==> src/rtl/scale_wr_burst.sv <==
// DDR write-burst sequencer: drains a FWFT FIFO into fixed-length bursts at an incrementing address.
// Optional statistics counters are built only when SCALE_WR_STAT_EN is defined.
module scale_wr_burst #(
    parameter int AXI_ADDR_WIDTH = 28,
    parameter int AXI_DATA_WIDTH = 128,
    parameter int LEN_WIDTH      = 8,
    parameter int BURST_LEN      = 16,
    parameter int CNT_WIDTH      = 11
) (
    input  logic                      axi_clk,
    input  logic                      rst_n,
    input  logic                      frame_start,
    input  logic [AXI_ADDR_WIDTH-1:0] base_addr,
    input  logic [21:0]               frame_words,
    input  logic [AXI_DATA_WIDTH-1:0] fifo_rdata,
    input  logic [CNT_WIDTH-1:0]      fifo_count,
    output logic                      fifo_rd_en,
    output logic                      wr_burst_req,
    output logic [LEN_WIDTH-1:0]      wr_burst_len,
    output logic [AXI_ADDR_WIDTH-1:0] wr_burst_addr,
    input  logic                      wr_burst_data_req,
    output logic [AXI_DATA_WIDTH-1:0] wr_burst_data,
    input  logic                      wr_burst_finish,
    output logic                      frame_done,
    output logic                      frame_abort,
    output logic                      busy,
    output logic [15:0]               burst_cnt,
    output logic [15:0]               drop_cnt,
    output logic [2:0]                dbg_state
);

    // Handshake: wr_burst_req stays high with len/addr stable until the first
    // wr_burst_data_req; every wr_burst_data_req cycle with beat < blen pops the
    // FIFO head in the same cycle, and wr_burst_finish closes the burst.
    typedef enum logic [2:0] {
        ST_IDLE = 3'd0,
        ST_WAIT = 3'd1,
        ST_REQ  = 3'd2,
        ST_DATA = 3'd3,
        ST_DONE = 3'd4
    } state_t;

    localparam int BPB = AXI_DATA_WIDTH / 8;

    state_t                    r_state;
    state_t                    w_state_nxt;
    logic [AXI_ADDR_WIDTH-1:0] r_cur_addr;
    logic [21:0]               r_remain;
    logic [LEN_WIDTH-1:0]      r_blen;
    logic [AXI_ADDR_WIDTH-1:0] r_burst_addr;
    logic [LEN_WIDTH-1:0]      r_beat;
    logic                      r_pending;
    logic                      r_frame_done;
    logic                      r_frame_abort;

    logic [LEN_WIDTH-1:0]      w_blen;
    logic [21:0]               w_remain_nxt;
    logic [AXI_ADDR_WIDTH-1:0] w_addr_step;
    logic                      w_latch;
    logic                      w_abort;
    logic                      w_load;
    logic                      w_advance;
    logic                      w_set_pend;
    logic                      w_done_set;
    logic                      w_pop;
    logic                      w_new_zero;

    assign w_blen       = (r_remain >= 22'(BURST_LEN)) ? LEN_WIDTH'(BURST_LEN)
                                                       : r_remain[LEN_WIDTH-1:0];
    assign w_remain_nxt = r_remain - 22'(r_blen);
    assign w_addr_step  = AXI_ADDR_WIDTH'(r_blen) * AXI_ADDR_WIDTH'(BPB);
    assign w_new_zero   = (frame_words == 22'd0);

    always_ff @(posedge axi_clk) begin
        if (!rst_n) begin
            r_state <= ST_IDLE;
        end else begin
            r_state <= w_state_nxt;
        end
    end

    always_comb begin
        w_state_nxt = r_state;
        w_latch     = 1'b0;
        w_abort     = 1'b0;
        w_load      = 1'b0;
        w_advance   = 1'b0;
        w_set_pend  = 1'b0;
        w_done_set  = 1'b0;
        w_pop       = 1'b0;
        case (r_state)
            ST_IDLE: begin
                if (frame_start) begin
                    w_latch     = 1'b1;
                    w_state_nxt = w_new_zero ? ST_DONE : ST_WAIT;
                end
            end
            ST_WAIT: begin
                if (frame_start) begin
                    w_latch     = 1'b1;
                    w_abort     = 1'b1;
                    w_state_nxt = w_new_zero ? ST_DONE : ST_WAIT;
                end else if (fifo_count >= CNT_WIDTH'(w_blen)) begin
                    w_load      = 1'b1;
                    w_state_nxt = ST_REQ;
                end
            end
            ST_REQ: begin
                w_set_pend = frame_start;
                if (wr_burst_data_req) begin
                    w_pop       = 1'b1;
                    w_state_nxt = ST_DATA;
                end
            end
            ST_DATA: begin
                w_pop = wr_burst_data_req && (r_beat < r_blen);
                if (wr_burst_finish) begin
                    w_advance = 1'b1;
                    // A new frame takes over only once the burst in flight has closed.
                    if (r_pending || frame_start) begin
                        w_latch     = 1'b1;
                        w_abort     = 1'b1;
                        w_state_nxt = w_new_zero ? ST_DONE : ST_WAIT;
                    end else begin
                        w_state_nxt = (w_remain_nxt == 22'd0) ? ST_DONE : ST_WAIT;
                    end
                end else begin
                    w_set_pend = frame_start;
                end
            end
            ST_DONE: begin
                w_done_set  = 1'b1;
                w_state_nxt = ST_IDLE;
            end
            default: begin
                w_state_nxt = ST_IDLE;
            end
        endcase
    end

    always_ff @(posedge axi_clk) begin
        if (!rst_n) begin
            r_cur_addr    <= '0;
            r_remain      <= '0;
            r_blen        <= '0;
            r_burst_addr  <= '0;
            r_beat        <= '0;
            r_pending     <= 1'b0;
            r_frame_done  <= 1'b0;
            r_frame_abort <= 1'b0;
        end else begin
            r_frame_done  <= w_done_set;
            r_frame_abort <= w_abort;
            if (w_latch) begin
                r_cur_addr <= base_addr;
                r_remain   <= frame_words;
            end else if (w_advance) begin
                r_cur_addr <= r_cur_addr + w_addr_step;
                r_remain   <= w_remain_nxt;
            end
            if (w_latch) begin
                r_pending <= 1'b0;
            end else if (w_set_pend) begin
                r_pending <= 1'b1;
            end
            if (w_load) begin
                r_blen       <= w_blen;
                r_burst_addr <= r_cur_addr;
                r_beat       <= '0;
            end else if (w_pop) begin
                r_beat <= r_beat + LEN_WIDTH'(1);
            end
        end
    end

`ifdef SCALE_WR_STAT_EN
    logic [15:0] r_burst_cnt;
    logic [15:0] r_drop_cnt;

    always_ff @(posedge axi_clk) begin
        if (!rst_n) begin
            r_burst_cnt <= '0;
            r_drop_cnt  <= '0;
        end else begin
            if (w_advance && (r_burst_cnt != 16'hFFFF)) begin
                r_burst_cnt <= r_burst_cnt + 16'd1;
            end
            if (w_abort && (r_drop_cnt != 16'hFFFF)) begin
                r_drop_cnt <= r_drop_cnt + 16'd1;
            end
        end
    end

    assign burst_cnt = r_burst_cnt;
    assign drop_cnt  = r_drop_cnt;
`else
    assign burst_cnt = 16'd0;
    assign drop_cnt  = 16'd0;
`endif

    assign fifo_rd_en    = w_pop;
    assign wr_burst_req  = (r_state == ST_REQ);
    assign wr_burst_len  = r_blen;
    assign wr_burst_addr = r_burst_addr;
    assign wr_burst_data = fifo_rdata;
    assign frame_done    = r_frame_done;
    assign frame_abort   = r_frame_abort;
    assign busy          = (r_state != ST_IDLE);
    assign dbg_state     = r_state;

endmodule

==> config.mk <==
export PLATFORM = asap7
export DESIGN_NAME = scale_wr_burst
export DESIGN_NICKNAME = d
export VERILOG_FILES = /design/src/rtl/scale_wr_burst.sv
export SDC_FILE = /design/constraint.sdc
export NUM_CORES = 1
export LEC_CHECK = 0
export BUFFER_PORTS_ARGS = -buffer_cell BUFx4_ASAP7_75t_R
export CAP_MARGIN = 30
export CORE_ASPECT_RATIO = 2
export CORE_MARGIN = 2
export CORE_UTILIZATION = 40
export CORNER = BC
export CTS_BUF_LIST = BUFx4_ASAP7_75t_R
export DETAILED_ROUTE_END_ITERATION = 12
export GPL_TIMING_DRIVEN = 0
export HOLD_SLACK_MARGIN = 2.0
export PLACE_DENSITY = 0.71
export SETUP_SLACK_MARGIN = 5.0
export SLEW_MARGIN = 15
export SYNTH_ARGS = -nofsm -noshare
export SYNTH_HDL_FRONTEND = slang
export SYNTH_SLANG_ARGS = --single-unit
export TNS_END_PERCENT = 20
==> constraint.sdc <==
# times in ps, capacitances in fF
create_clock -name axi_clk -period 440 [get_ports axi_clk]
set_input_delay 66 -clock axi_clk [delete_from_list [all_inputs] [get_ports axi_clk]]
set_output_delay 66 -clock axi_clk [all_outputs]
set_load 2 [all_outputs]
== Word level (Yosys, flattened, before mapping) ==
Cells that the tools add are included.
Storage, ports and cells
  flip-flop bits (word level): 100
  input port bits: 194
  output and inout bits: 204
  logic and storage cells: 64
Cells by class
  add/sub/neg operators: 3
  magnitude comparators: 3
  equal/unequal tests: 8
  muxes and demuxes: 29
  bitwise operators: 1
  reductions and logical operators: 11
Operator list (number)
  28-bit 2-to-1 mux: 2
  22-bit zero test: 2
  22-bit 2-to-1 mux: 2
  28-bit by 12-bit adder with 28-bit output: 1
  3-bit 2-to-1 mux: 8
  22-bit by 5-bit greater-or-equal comparator with 1-bit output, second input constant: 1
  22-bit by 8-bit subtractor with 22-bit output: 1
  3-bit case mux with 4 select lines: 1
  11-bit by 8-bit greater-or-equal comparator with 1-bit output: 1
  1-bit 2-to-1 mux: 11
  8-bit by 1-bit adder with 8-bit output, second input constant: 1
  8-bit less-than comparator: 1
  8-bit 2-to-1 mux: 1
  1-bit case mux with 2 select lines: 4
  3-bit by 2-bit equality test with 1-bit output, second input constant: 2
  2-bit OR reduction: 3
  2-bit != test, second input constant: 2
  4-bit AND reduction: 1
  3-bit by 1-bit equality test with 1-bit output, second input constant: 1
  3-bit equality test, second input constant: 1
  3-bit zero test: 1
  3-bit != test, second input constant: 1
  3-bit nonzero test: 1
  2-bit by 1-bit != test with 1-bit output, second input constant: 1
  4 further kinds: 4

== Depth between registers and ports, before layout ==
Gate-level depths: netlist of run 1.
  word-level depth: 7
  depth in mapped cells: 13
  mapped depth without buffers: 11

== Worst setup path before layout of run 1 ==
Ideal clock, no wire load.
  path kind: register to register
  start: reg r_blen[1] (netlist: wr_burst_len[1])
  end: reg r_cur_addr[27]
  setup time: 7.3 ps
  data arrival time: 337.7 ps
  required time: 432.7 ps
  slack: 95.0 ps
  stages on the path, launching flop included: 12
  buffers on the path: 0
  period minus slack after synthesis: 345.0 ps
  cells stage by stage: DFFHQNx1 > INVx1 > FAx1 > MAJx2 > MAJx2 > AO21x2 > OR4x2 > OR5x1 > OR3x2 > OR3x1 > AO21x1 > AO22x2
Between the ends
  longest elaborated chain between the ends: 3
Ends and longest elaborated chain
  from (decl): line 49  | logic [LEN_WIDTH-1:0] r_blen;
  from (signal assigned): line 167  | r_blen <= w_blen;
  28-bit by 12-bit adder with 28-bit output: line 158  | r_cur_addr <= r_cur_addr + w_addr_step;
  28-bit 2-to-1 mux: line 157  | end else if (w_advance) begin
  28-bit 2-to-1 mux: line 154  | if (w_latch) begin
  to (signal assigned): line 155  | r_cur_addr <= base_addr;
  to (signal assigned): line 158
  to (decl): line 47  | logic [AXI_ADDR_WIDTH-1:0] r_cur_addr;
Every way passes these cells. The select of a mux whose other input is x is not followed.
A chain may end at the register's enable or synchronous reset.

== Final worst setup path of run 1 ==
Ends and elaborated chain as after synthesis.

==> qor.yml, run 1 <==
status: "completed"
hold_violations: 0
criticalPathCategory: "flip-flop to flip-flop"
dieArea_um2: 397
cts_made_buffers: 9
ctsRootBufferMaster: "BUFx4"
grt-ovfl-total: 0
dp_hpwl_mm: 3.07
cts-resized-gates: 0
endpoint_kind: "flip-flop"
syn2layout_area_growth_pct: 31.6
drt-initial-drc-count: 118
ios: 398
worstSkewPairLatency_ps: 53
clockBufferDepth: 2
power.density_mw_per_mm2: 10900
fin_skew_ps: 4.61
r2r_cells: 11
cp_max_fo: 7
yosys-top-cells-area: "DFFHQNx1 (29%), BUFx2 (16%), AO21x1 (7.5%)"
clk_pin_slew_ps: 22
fp.coreArea_um2: 242
antenna_cells: 0
drt_wl_total_mm: 3.58
grt_pass1_vias: 8283
timing.rr.start: "wr_burst_len[1]$_SDFFE_PN0P_"
h-tree-depth: 3
yosysUniqueCellTypes: 41
port-buffer-count: 233
min_period_ps: 368
postLayoutCellArea_um2: 130
start_util_pct: 40.9
grt_pass1_wl_mm: 5.08
grt_max_degree: 16
drt.antenna.violating_nets: 0
yosysWarnings: 1
cap_violations: 0
die_w_um: 15.1
drc: 0
syn_avg_cell_area_um2: 0.112
fp-row-count: 81
worst_pin_slew_ps: 76.6
maxSlewHeadroom_pct: 76.0
clkSinkCount: 97
synth_seq_cells: 97
startpoint: "wr_burst_len[1]$_SDFFE_PN0P_"
fmax_mhz: 2720
endpoint: "r_cur_addr[27]$_SDFFE_PN0P_"
syn_inst: 883
peakVddDrop_mv: 5.00
cts_tree: "built"
nets: 1358
rsz0062_at_grt: "false"
fp.dieH_um: 26.3
vias: 8789
layout-drive-gt1-share_pct: 53.5
grt_util_all_layers_pct: 10.3
cts_hold_buffers: 0
slew_violations: 0
postCtsSetupRepairBufs: 0
routedWlPerCell_um: 2.70
r2r-end: "r_cur_addr[27]$_SDFFE_PN0P_"
viasPerCell: 6.62
fin_setup_tns_ps: 0
globalplace.congestion: 0.607
hp-class: "flip-flop to flip-flop"
start_kind: "flip-flop"
critPathArrivalTime_ps: 421
fin_crit_sh_pct: 83.6
finalSetupViolCount: 0
crit_required_ps: 493
synth_top_cell_by_area: "DFFHQNx1"
power.leakage_nw: 84.4
placedInstanceArea_um2: 129
r2r_setup_slack_ps: 72
synth_top_area_share_pct: 28.6
ys_seq_area_share_pct: 28.6
netlist_area_um2: 99.1
dr.pass1.iters: 4
## placed cells by master, fill, tap and decap left out, types with 5 or more instances in the layout
cell	synthesis	final
AOI211x1	9	9
OAI21x1	15	15
INVx1	92	92
OR3x1	27	27
BUFx2	216	216
AO22x1	11	11
MAJx2	9	9
BUFx4	0	242
NAND2x1	46	46
AO32x1	13	13
AND3x1	31	31
AND5x1	6	6
OA21x2	27	27
NOR2x1	15	15
OR2x2	6	6
OR4x1	12	12
TIELOx1	1	35
AO21x1	85	85
OA211x2	56	56
OAI22x1	6	6
AOI21x1	10	10
XOR2x2	10	10
AND4x1	17	17
XNOR2x2	16	16
OR5x1	5	5
AND2x2	24	24
DFFHQNx1	97	97
## sequential cells by signal (all words and copies together) (netlist names)
| signal | count |
|---|---|
| wr_burst_addr | 28 |
| r_remain | 22 |
| r_cur_addr | 28 |
| wr_burst_len | 5 |
| frame_abort | 1 |
| frame_done | 1 |
| dbg_state | 3 |
| r_pending | 1 |
| r_beat | 8 |
## worst min path at each step
stage | startpoint | slack (ps) | cells past startpoint | end
after detailed placement | r_cur_addr[5]$_SDFFE_PN0P_ | 40 | 1 | r_cur_addr[5]$_SDFFE_PN0P_
after floorplan | r_remain[9]$_SDFFE_PN0P_ | 38 | 1 | r_remain[9]$_SDFFE_PN0P_
after global routing | frame_start | 39 | 3 | r_pending$_SDFFE_PP0P_
final | r_cur_addr[5]$_SDFFE_PN0P_ | 40 | 1 | r_cur_addr[5]$_SDFFE_PN0P_
after global placement | r_cur_addr[5]$_SDFFE_PN0P_ | 41 | 1 | r_cur_addr[5]$_SDFFE_PN0P_
after CTS | frame_start | 39 | 3 | r_pending$_SDFFE_PP0P_
## per-stage QoR
stage,hold slack (ps),worst slack [ps],power [mW],instances,utilization [%]
floorplan,38.0,95.0,1.05,917,-
global placement,40.5,71.7,1.25,1312,53.3
detailed placement,40.0,72.0,1.25,1312,53.3
CTS,38.6,73.8,1.42,1327,53.9
global route,38.7,64.0,1.46,1327,53.9
finish,40.5,72.3,1.42,1327,53.9
## cell families after synthesis
family / Yosys count / share of synthesized area, %
simple gates: 195 / 18.3
flops: 97 / 28.6
buf+inv: 310 / 20.2
fa+ha+maj: 12 / 1.81
xor+xnor: 26 / 4.21
compound gates: 242 / 26.9
other cells: 1 / 0.0442
## report_power, final
part	switching [mW]	internal, mW	leakage, nW	total [mW]
Sequential	0.0469	0.436	15.8	0.483
Combinational	0.360	0.399	67.6	0.759
Clock	0.121	0.0559	0.978	0.177
## cells in the mapped netlist
library cell  instances
AND2x2               24
AND3x1               31
AND4x1               17
AND5x1                6
AO21x1               85
AO21x2                1
AO221x1               1
AO22x1               11
AO22x2                1
AO32x1               13
AOI211x1              9
AOI21x1              10
AOI221x1              1
AOI22x1               1
BUFx2               216
BUFx3                 1
BUFx6f                1
DFFHQNx1             97
FAx1                  3
INVx1                92
MAJx2                 9
NAND2x1              46
NAND3x1               3
NOR2x1               15
NOR3x1                1
OA211x2              56
OA21x2               27
OA222x2               1
OA22x2                3
OA31x2                1
OAI21x1              15
OAI22x1               6
OR2x2                 6
OR3x1                27
OR3x2                 1
OR4x1                12
OR4x2                 1
OR5x1                 5
TIELOx1               1
XNOR2x2              16
XOR2x2               10
## routing by layer
layer | GRT usage (%) | up-vias | wire (um)
M2 | 18.1 | 4546 | 1110
M7 | 0 | - | 0
M3 | 20.8 | 770 | 1660
M5 | 3.17 | 0 | 127
M4 | 8.58 | 90 | 682
M6 | 0 | 0 | 0
M1 | - | 3383 | -
## cell type report
class | count | area [um2]
buffer | 218 | 16.0
timing repair buffer | 233 | 23.8
clock buffer | 9 | 0.919
sequential | 97 | 28.3
multi-input combinational | 475 | 50.7
tap | 162 | 4.72
clock inverter | 6 | 0.437
fill | 1339 | 112
inverter | 92 | 4.02
tie | 35 | 1.53
## worst max-delay path: stages, from the launching register on
cell,delay [ps]
DFFHQNx1,48
INVx1,31
FAx1,24
MAJx2,25
MAJx2,23
AO21x2,26
OR4x2,42
OR5x1,48
OR3x2,34
OR3x1,27
AO21x1,17
AO22x2,18
(Power assumes the default switching activity.)
==> inputs of run 2 (changes only) <==
--- a/config.mk
+++ b/config.mk
@@ -5,6 +5,7 @@
 export SDC_FILE = /design/constraint.sdc
 export NUM_CORES = 1
 export LEC_CHECK = 0
+export ABC_AREA = 1
 export BUFFER_PORTS_ARGS = -buffer_cell BUFx4_ASAP7_75t_R
 export CAP_MARGIN = 30
 export CORE_ASPECT_RATIO = 2
@@ -15,7 +16,7 @@
 export DETAILED_ROUTE_END_ITERATION = 12
 export GPL_TIMING_DRIVEN = 0
 export HOLD_SLACK_MARGIN = 2.0
-export PLACE_DENSITY = 0.71
+export PLACE_DENSITY = 0.72
 export SETUP_SLACK_MARGIN = 5.0
 export SLEW_MARGIN = 15
 export SYNTH_ARGS = -nofsm -noshare
==> constraint.sdc (replaced) <==
# times in ps, capacitances in fF
create_clock -name axi_clk -period 326 [get_ports axi_clk]
set_input_delay 48.9 -clock axi_clk [delete_from_list [all_inputs] [get_ports axi_clk]]
set_output_delay 48.9 -clock axi_clk [all_outputs]
set_load 2 [all_outputs]
==> run 2 against run 1 <==
  * Clock skew increased by 0.20 ps
  * Count of clock-buffer cells in the layout unchanged
  * Final cell count increased by 8.9%
  * Highest routed layer unchanged
  * Largest power group unchanged
  * Via count increased by 4.5%
==> qor.yml, run 2 <==
syn_inst: 989
critical_path.cell_chain: "INVx2, AOI22x1, AO221x1, AOI22x1, OAI21x1, NAND2x2, AND2x2, BUFx2, BUFx4"
critPathArrivalTime_ps: 266
ctsRootBufferMaster: "BUFx4"
yosys-top-cells-area: "DFFHQNx1 (25%), BUFx2 (12%), AOI21x1 (8.0%)"
fillers: 1487
preCtsSetupSlack_ps: 5.18
final_cell_mix: "BUFx4 (241), BUFx2 (185), INVx1 (125), DFFHQNx1 (96), AOI21x1 (77)"
clockBufferDepth: 2
cts_tree: "built"
slowest_delay_ps: 55
grt_pass1_wl_mm: 5.21
clkSinkCount: 97
regArea_um2: 28.3
viasPerCell: 6.36
netlist_area_um2: 112
power.leakage_nw: 92.2
routedWlPerCell_um: 2.57
multi_input_area_um2: 62.3
placedInstanceArea_um2: 142
peakVddDrop_mv: 3.11
dieArea_um2: 439
maxSlewHeadroom_pct: 74.1
hp-class: "input pin to flip-flop"
grt_util_all_layers_pct: 9.74
syn2layout_area_growth_pct: 28.5
dp_hpwl_mm: 3.25
clk_pin_slew_ps: 23
start_kind: "flip-flop"
ys_seq_area_share_pct: 25.2
synth-main-ff-cell: "DFFHQNx1"
r2r_setup_slack_ps: 13
criticalPathCategory: "flip-flop to output pin"
grt_pass1_vias: 8692
holdPathStages: 2
finalSetupViolCount: 0
power.density_mw_per_mm2: 12100
endpoint_kind: "output pin"
fmax_mhz: 3180
rsz0062_at_grt: "true"
synth_seq_cells: 97
fin_setup_tns_ps: 0
cts_made_buffers: 9
port-buffer-count: 232
grt_max_degree: 16
ios: 398
hold_violations: 0
postLayoutCellArea_um2: 144
fin_ws_ps: 11.5
mostFrequentLayoutCell: "BUFx4"
async_flop_share_pct: 0
nets: 1465
globalplace.congestion: 0.603
die_w_um: 15.8
min_period_ps: 314
slowest_stage: "DFFHQNx1"
slew_violations: 0
hold_ws_ps: 14.1
cts_hold_buffers: 0
drt_wl_total_mm: 3.71
holdPathEnd: "r_cur_addr[1]$_SDFFE_PN0P_"
r2r-end: "dbg_state[0]$_SDFFE_PN0P_"
drc: 0
fin_skew_ps: 4.81
synth_commonest_cells: "BUFx2 (185), INVx1 (127), DFFHQNx1 (97)"
worst_pin_slew_ps: 82.8
timing.rr.start: "wr_burst_len[0]$_SDFFE_PN0P_"
r2r_cells: 15
fp-row-count: 87
vias: 9183
cp_max_fo: 7
syn_avg_cell_area_um2: 0.113
cap_violations: 0
crit_required_ps: 277
yosysMostFrequentCell: "BUFx2"
synth_top_cell_by_area: "DFFHQNx1"
dr.pass1.iters: 4
grt-ovfl-total: 0
drt-initial-drc-count: 104
drt.antenna.violating_nets: 0
yosysWarnings: 1
fin_crit_sh_pct: 96.5
antenna_cells: 0
synth_top_area_share_pct: 25.2
path_common_cell: "AOI22x1"
start_util_pct: 40.6
fp.dieH_um: 27.7
h-tree-depth: 3
status: "completed"
yosysUniqueCellTypes: 45
hold_start: "base_addr[1]"
worstSkewPairLatency_ps: 53
fp.coreArea_um2: 277
layout-drive-gt1-share_pct: 47.8
-- run 2: cell types whose count changed after synthesis, sizes merged, moves of 33 or more --
cell	previous run	this run
INV	92	131
AO21	86	53
NOR2	15	71
AOI21	10	77
OAI21	15	48
OA211	56	10
-- run 2: routing by layer --
metal	up-vias	wire [um]	part of all wire [%]	global-route usage, %
M1	3560	-	-	-
M2	4819	1170	32	16.8
M3	706	1790	48	21.0
M4	98	633	17	7.02
M5	0	110	3.0	2.48
M6	0	0	0	0
M7	-	0	0	0
-- run 2: kinds of logic after synthesis --
kind of cell | after synthesis | share of synthesized area, %
AO/OA/AOI/OAI | 260 | 25.5
XOR/XNOR | 44 | 6.29
adder cells (fa/ha/maj) | 3 | 0.546
buffers and inverters | 331 | 19.3
flip-flops | 97 | 25.2
other | 1 | 0.0390
AND/OR/NAND/NOR | 253 | 23.1
-- run 2: worst max path at each step --
stage | start | slack (ps) | end
after floorplan | wr_burst_len[0]$_SDFFE_PN0P_ | 38 | dbg_state[0]$_SDFFE_PN0P_
after global placement | wr_burst_len[0]$_SDFFE_PN0P_ | 7 | dbg_state[0]$_SDFFE_PN0P_
after global routing | wr_burst_len[0]$_SDFFE_PN0P_ | 2 | fifo_rd_en
after CTS | wr_burst_len[0]$_SDFFE_PN0P_ | 5 | fifo_rd_en
after detailed placement | wr_burst_len[0]$_SDFFE_PN0P_ | 5 | dbg_state[0]$_SDFFE_PN0P_
final | wr_burst_len[0]$_SDFFE_PN0P_ | 12 | fifo_rd_en
-- run 2: worst max-delay path, delay by kind of cell (launching register included) --
family / cells / cell delay [ps]
AO/OA/AOI/OAI: 4 / 58
flip-flops: 1 / 55
AND/OR/NAND/NOR: 2 / 33
buffers and inverters: 3 / 66
-- run 2: through the flow --
step                util [%]  std cells  power [mW]
finish                  52.1       1445        1.75
global route            52.1       1445        1.80
CTS                     52.0       1443        1.74
detailed placement      51.5       1429        1.52
global placement        51.5       1429        1.51
floorplan                  -       1023        1.31
-- run 2: repair_timing --
action	in CTS	in global routing
hold endpoints to repair	0	0
pin swaps	0	1
endpoints found under the setup margin	1	26
gates resized for setup	2	3
setup buffers	0	2
-- run 2: cell type report --
| type | instances | area share (%) |
|---|---|---|
| tie cells | 35 | 1.06 |
| repair buffers | 234 | 16.6 |
| clock inverters | 5 | 0.283 |
| inverters | 131 | 4.06 |
| flip-flops and latches | 97 | 19.6 |
| multi-input cells | 560 | 43.2 |
| clock buffers | 9 | 0.637 |
| well taps | 174 | 3.52 |
| plain buffers | 200 | 11.0 |
-- run 2: power breakdown --
group | internal, mW | switching, mW
Sequential | 0.531 | 0.0521
Clock | 0.0759 | 0.165
Combinational | 0.438 | 0.485
Total | 1.04 | 0.702
==> inputs of run 3 (changes only) <==
--- a/config.mk
+++ b/config.mk
@@ -9,7 +9,6 @@
 export BUFFER_PORTS_ARGS = -buffer_cell BUFx4_ASAP7_75t_R
 export CAP_MARGIN = 30
 export CORE_ASPECT_RATIO = 2
-export CORE_MARGIN = 2
 export CORE_UTILIZATION = 40
 export CORNER = BC
 export CTS_BUF_LIST = BUFx4_ASAP7_75t_R
==> constraint.sdc (replaced) <==
# times in ps, capacitances in fF
create_clock -name axi_clk -period 326 [get_ports axi_clk]
set_input_delay 32.6 -clock axi_clk [delete_from_list [all_inputs] [get_ports axi_clk]]
set_output_delay 32.6 -clock axi_clk [all_outputs]
set_load 2 [all_outputs]
==> run 3 against run 2 <==
  * Global-route usage increased by 1.3 points
  * Critical path type unchanged
  * Worst setup slack better by 4.7 ps
  * Combinational power barely moved
  * Clock skew is 0.059 ps higher
  * Design area up 0.49%
  * Largest power group unchanged
==> qor.yml, run 3 (synthesis results as in run 2) <==
fp-row-count: 87
routedWlPerCell_um: 2.25
ctsRootBufferMaster: "BUFx4"
cp_max_fo: 7
antenna_cells: 0
critPathArrivalTime_ps: 277
grt_max_degree: 15
min_period_ps: 310
drt-initial-drc-count: 115
fin_crit_sh_pct: 95.0
fin_ws_ps: 16.2
fin_util_pct: 52.4
start_util_pct: 40.6
fin_skew_ps: 4.87
globalplace.congestion: 0.596
status: "completed"
hp-class: "input pin to flip-flop"
syn2layout_area_growth_pct: 29.1
wl_m3_mm: 1.71
dr.max_layer_used: "M5"
endpoint_kind: "output pin"
port-buffer-count: 232
timing.rr.start: "dbg_state[1]$_SDFFE_PN0P_"
worst_pin_slew_ps: 81.7
holdPathStages: 3
vias: 9138
maxSlewHeadroom_pct: 74.5
fillers: 1460
clk_pin_slew_ps: 23
power.leakage_nw: 92.8
drt_wl_total_mm: 3.28
crit_required_ps: 293
dr.pass1.iters: 4
drc: 0
peakVddDrop_mv: 2.85
clockBufferDepth: 2
m2_length_mm: 1.02
hold_violations: 0
mostFrequentLayoutCell: "BUFx4"
preCtsSetupSlack_ps: 5.97
p_total_mw: 1.73
cts_tree: "built"
ios: 398
layout-drive-gt1-share_pct: 48.2
grt_util_all_layers_pct: 11.0
hold_start: "wr_burst_data_req"
h-tree-depth: 3
dp_hpwl_mm: 2.80
finalSetupViolCount: 0
fp.dieH_um: 25.7
fp.coreArea_um2: 277
grt_pass1_wl_mm: 4.84
worstSkewPairLatency_ps: 52
startpoint: "wr_burst_len[1]$_SDFFE_PN0P_"
cap_violations: 0
die_w_um: 13.8
grt_pass1_vias: 8867
cts_made_buffers: 9
clkSinkCount: 97
viasPerCell: 6.28
rsz0062_at_grt: "false"
routed-wl-m4_um: 412
slew_violations: 0
grt-ovfl-total: 0
dieArea_um2: 355
hold_ws_ps: 7.32
nets: 1476
fin_setup_tns_ps: 0
final_cell_mix: "BUFx4 (241), BUFx2 (194), INVx1 (126), DFFHQNx1 (95), AOI21x1 (77)"
power.density_mw_per_mm2: 12000
r2r_cells: 9
criticalPathCategory: "flip-flop to output pin"
fmax_mhz: 3230
start_kind: "flip-flop"
drt.antenna.violating_nets: 0
-- run 3: cell types whose count changed in the layout (fill, tap and decap cells not counted) --
cell and delta:
BUFx2 +9, BUFx3 +2, INVx2 +1, INVx3 -2
INVx1 +1, DFFHQNx1 -1, INVx5 -1, DFFHQNx2 +1
-- run 3: timing repair --
item	CTS	global route
resized for setup	0	5
endpoints found under the setup margin	0	23
hold endpoints to repair	8	1
hold buffers	8	1
setup buffers	0	4
-- run 3: final timing paths --
kind / endpoint / slack (ps)
setup / recovery: fifo_rd_en / 16
hold / removal: r_beat[5]$_SDFFE_PP0P_ / 7
setup reg to reg: r_cur_addr[14]$_SDFFE_PN0P_ / 19
hold reg to reg: wr_burst_addr[18]$_SDFFE_PN0P_ / 36
-- run 3: power by group --
group	leakage, nW	internal [mW]	switching (mW)	total (mW)
clock	0.864	0.0719	0.155	0.227
combinational	76.0	0.440	0.482	0.923
sequential	15.9	0.531	0.0521	0.584
total	92.8	1.04	0.690	1.73
-- run 3: per-layer routing --
metal  GRT usage (%)  vias up
M1                 -     3581
M2              19.4     4793
M3              24.6      667
M4              5.40       97
M5              3.77        0
M6                 0        0
M7                 0        -
-- run 3: critical path, stage by stage (launching register included) --
cell	delay (ps)
DFFHQNx1	41
INVx1	36
AOI22x1	14
AO221x1	26
AOI22x1	13
OAI21x1	9
NAND2x1	21
AND2x2	19
BUFx2	22
BUFx4	24
-- run 3: layout make-up --
| cell class | count | area [um2] | share of cell area [%] |
|---|---|---|---|
| plain buffers | 200 | 15.8 | 10.9 |
| clock buffers | 9 | 0.919 | 0.634 |
| clock inverters | 4 | 0.277 | 0.191 |
| inverters | 131 | 5.83 | 4.03 |
| multi-input cells | 560 | 62.3 | 43.0 |
| flip-flops and latches | 97 | 28.3 | 19.5 |
| well taps | 174 | 5.07 | 3.50 |
| tie cells | 35 | 1.53 | 1.06 |
| repair buffers | 245 | 24.7 | 17.1 |
-- run 3: metrics by stage --
stage	cells	cell area (um2)
floorplan	1023	114
global placement	1429	142
detailed placement	1429	142
CTS	1450	144
global route	1455	145
finish	1455	145
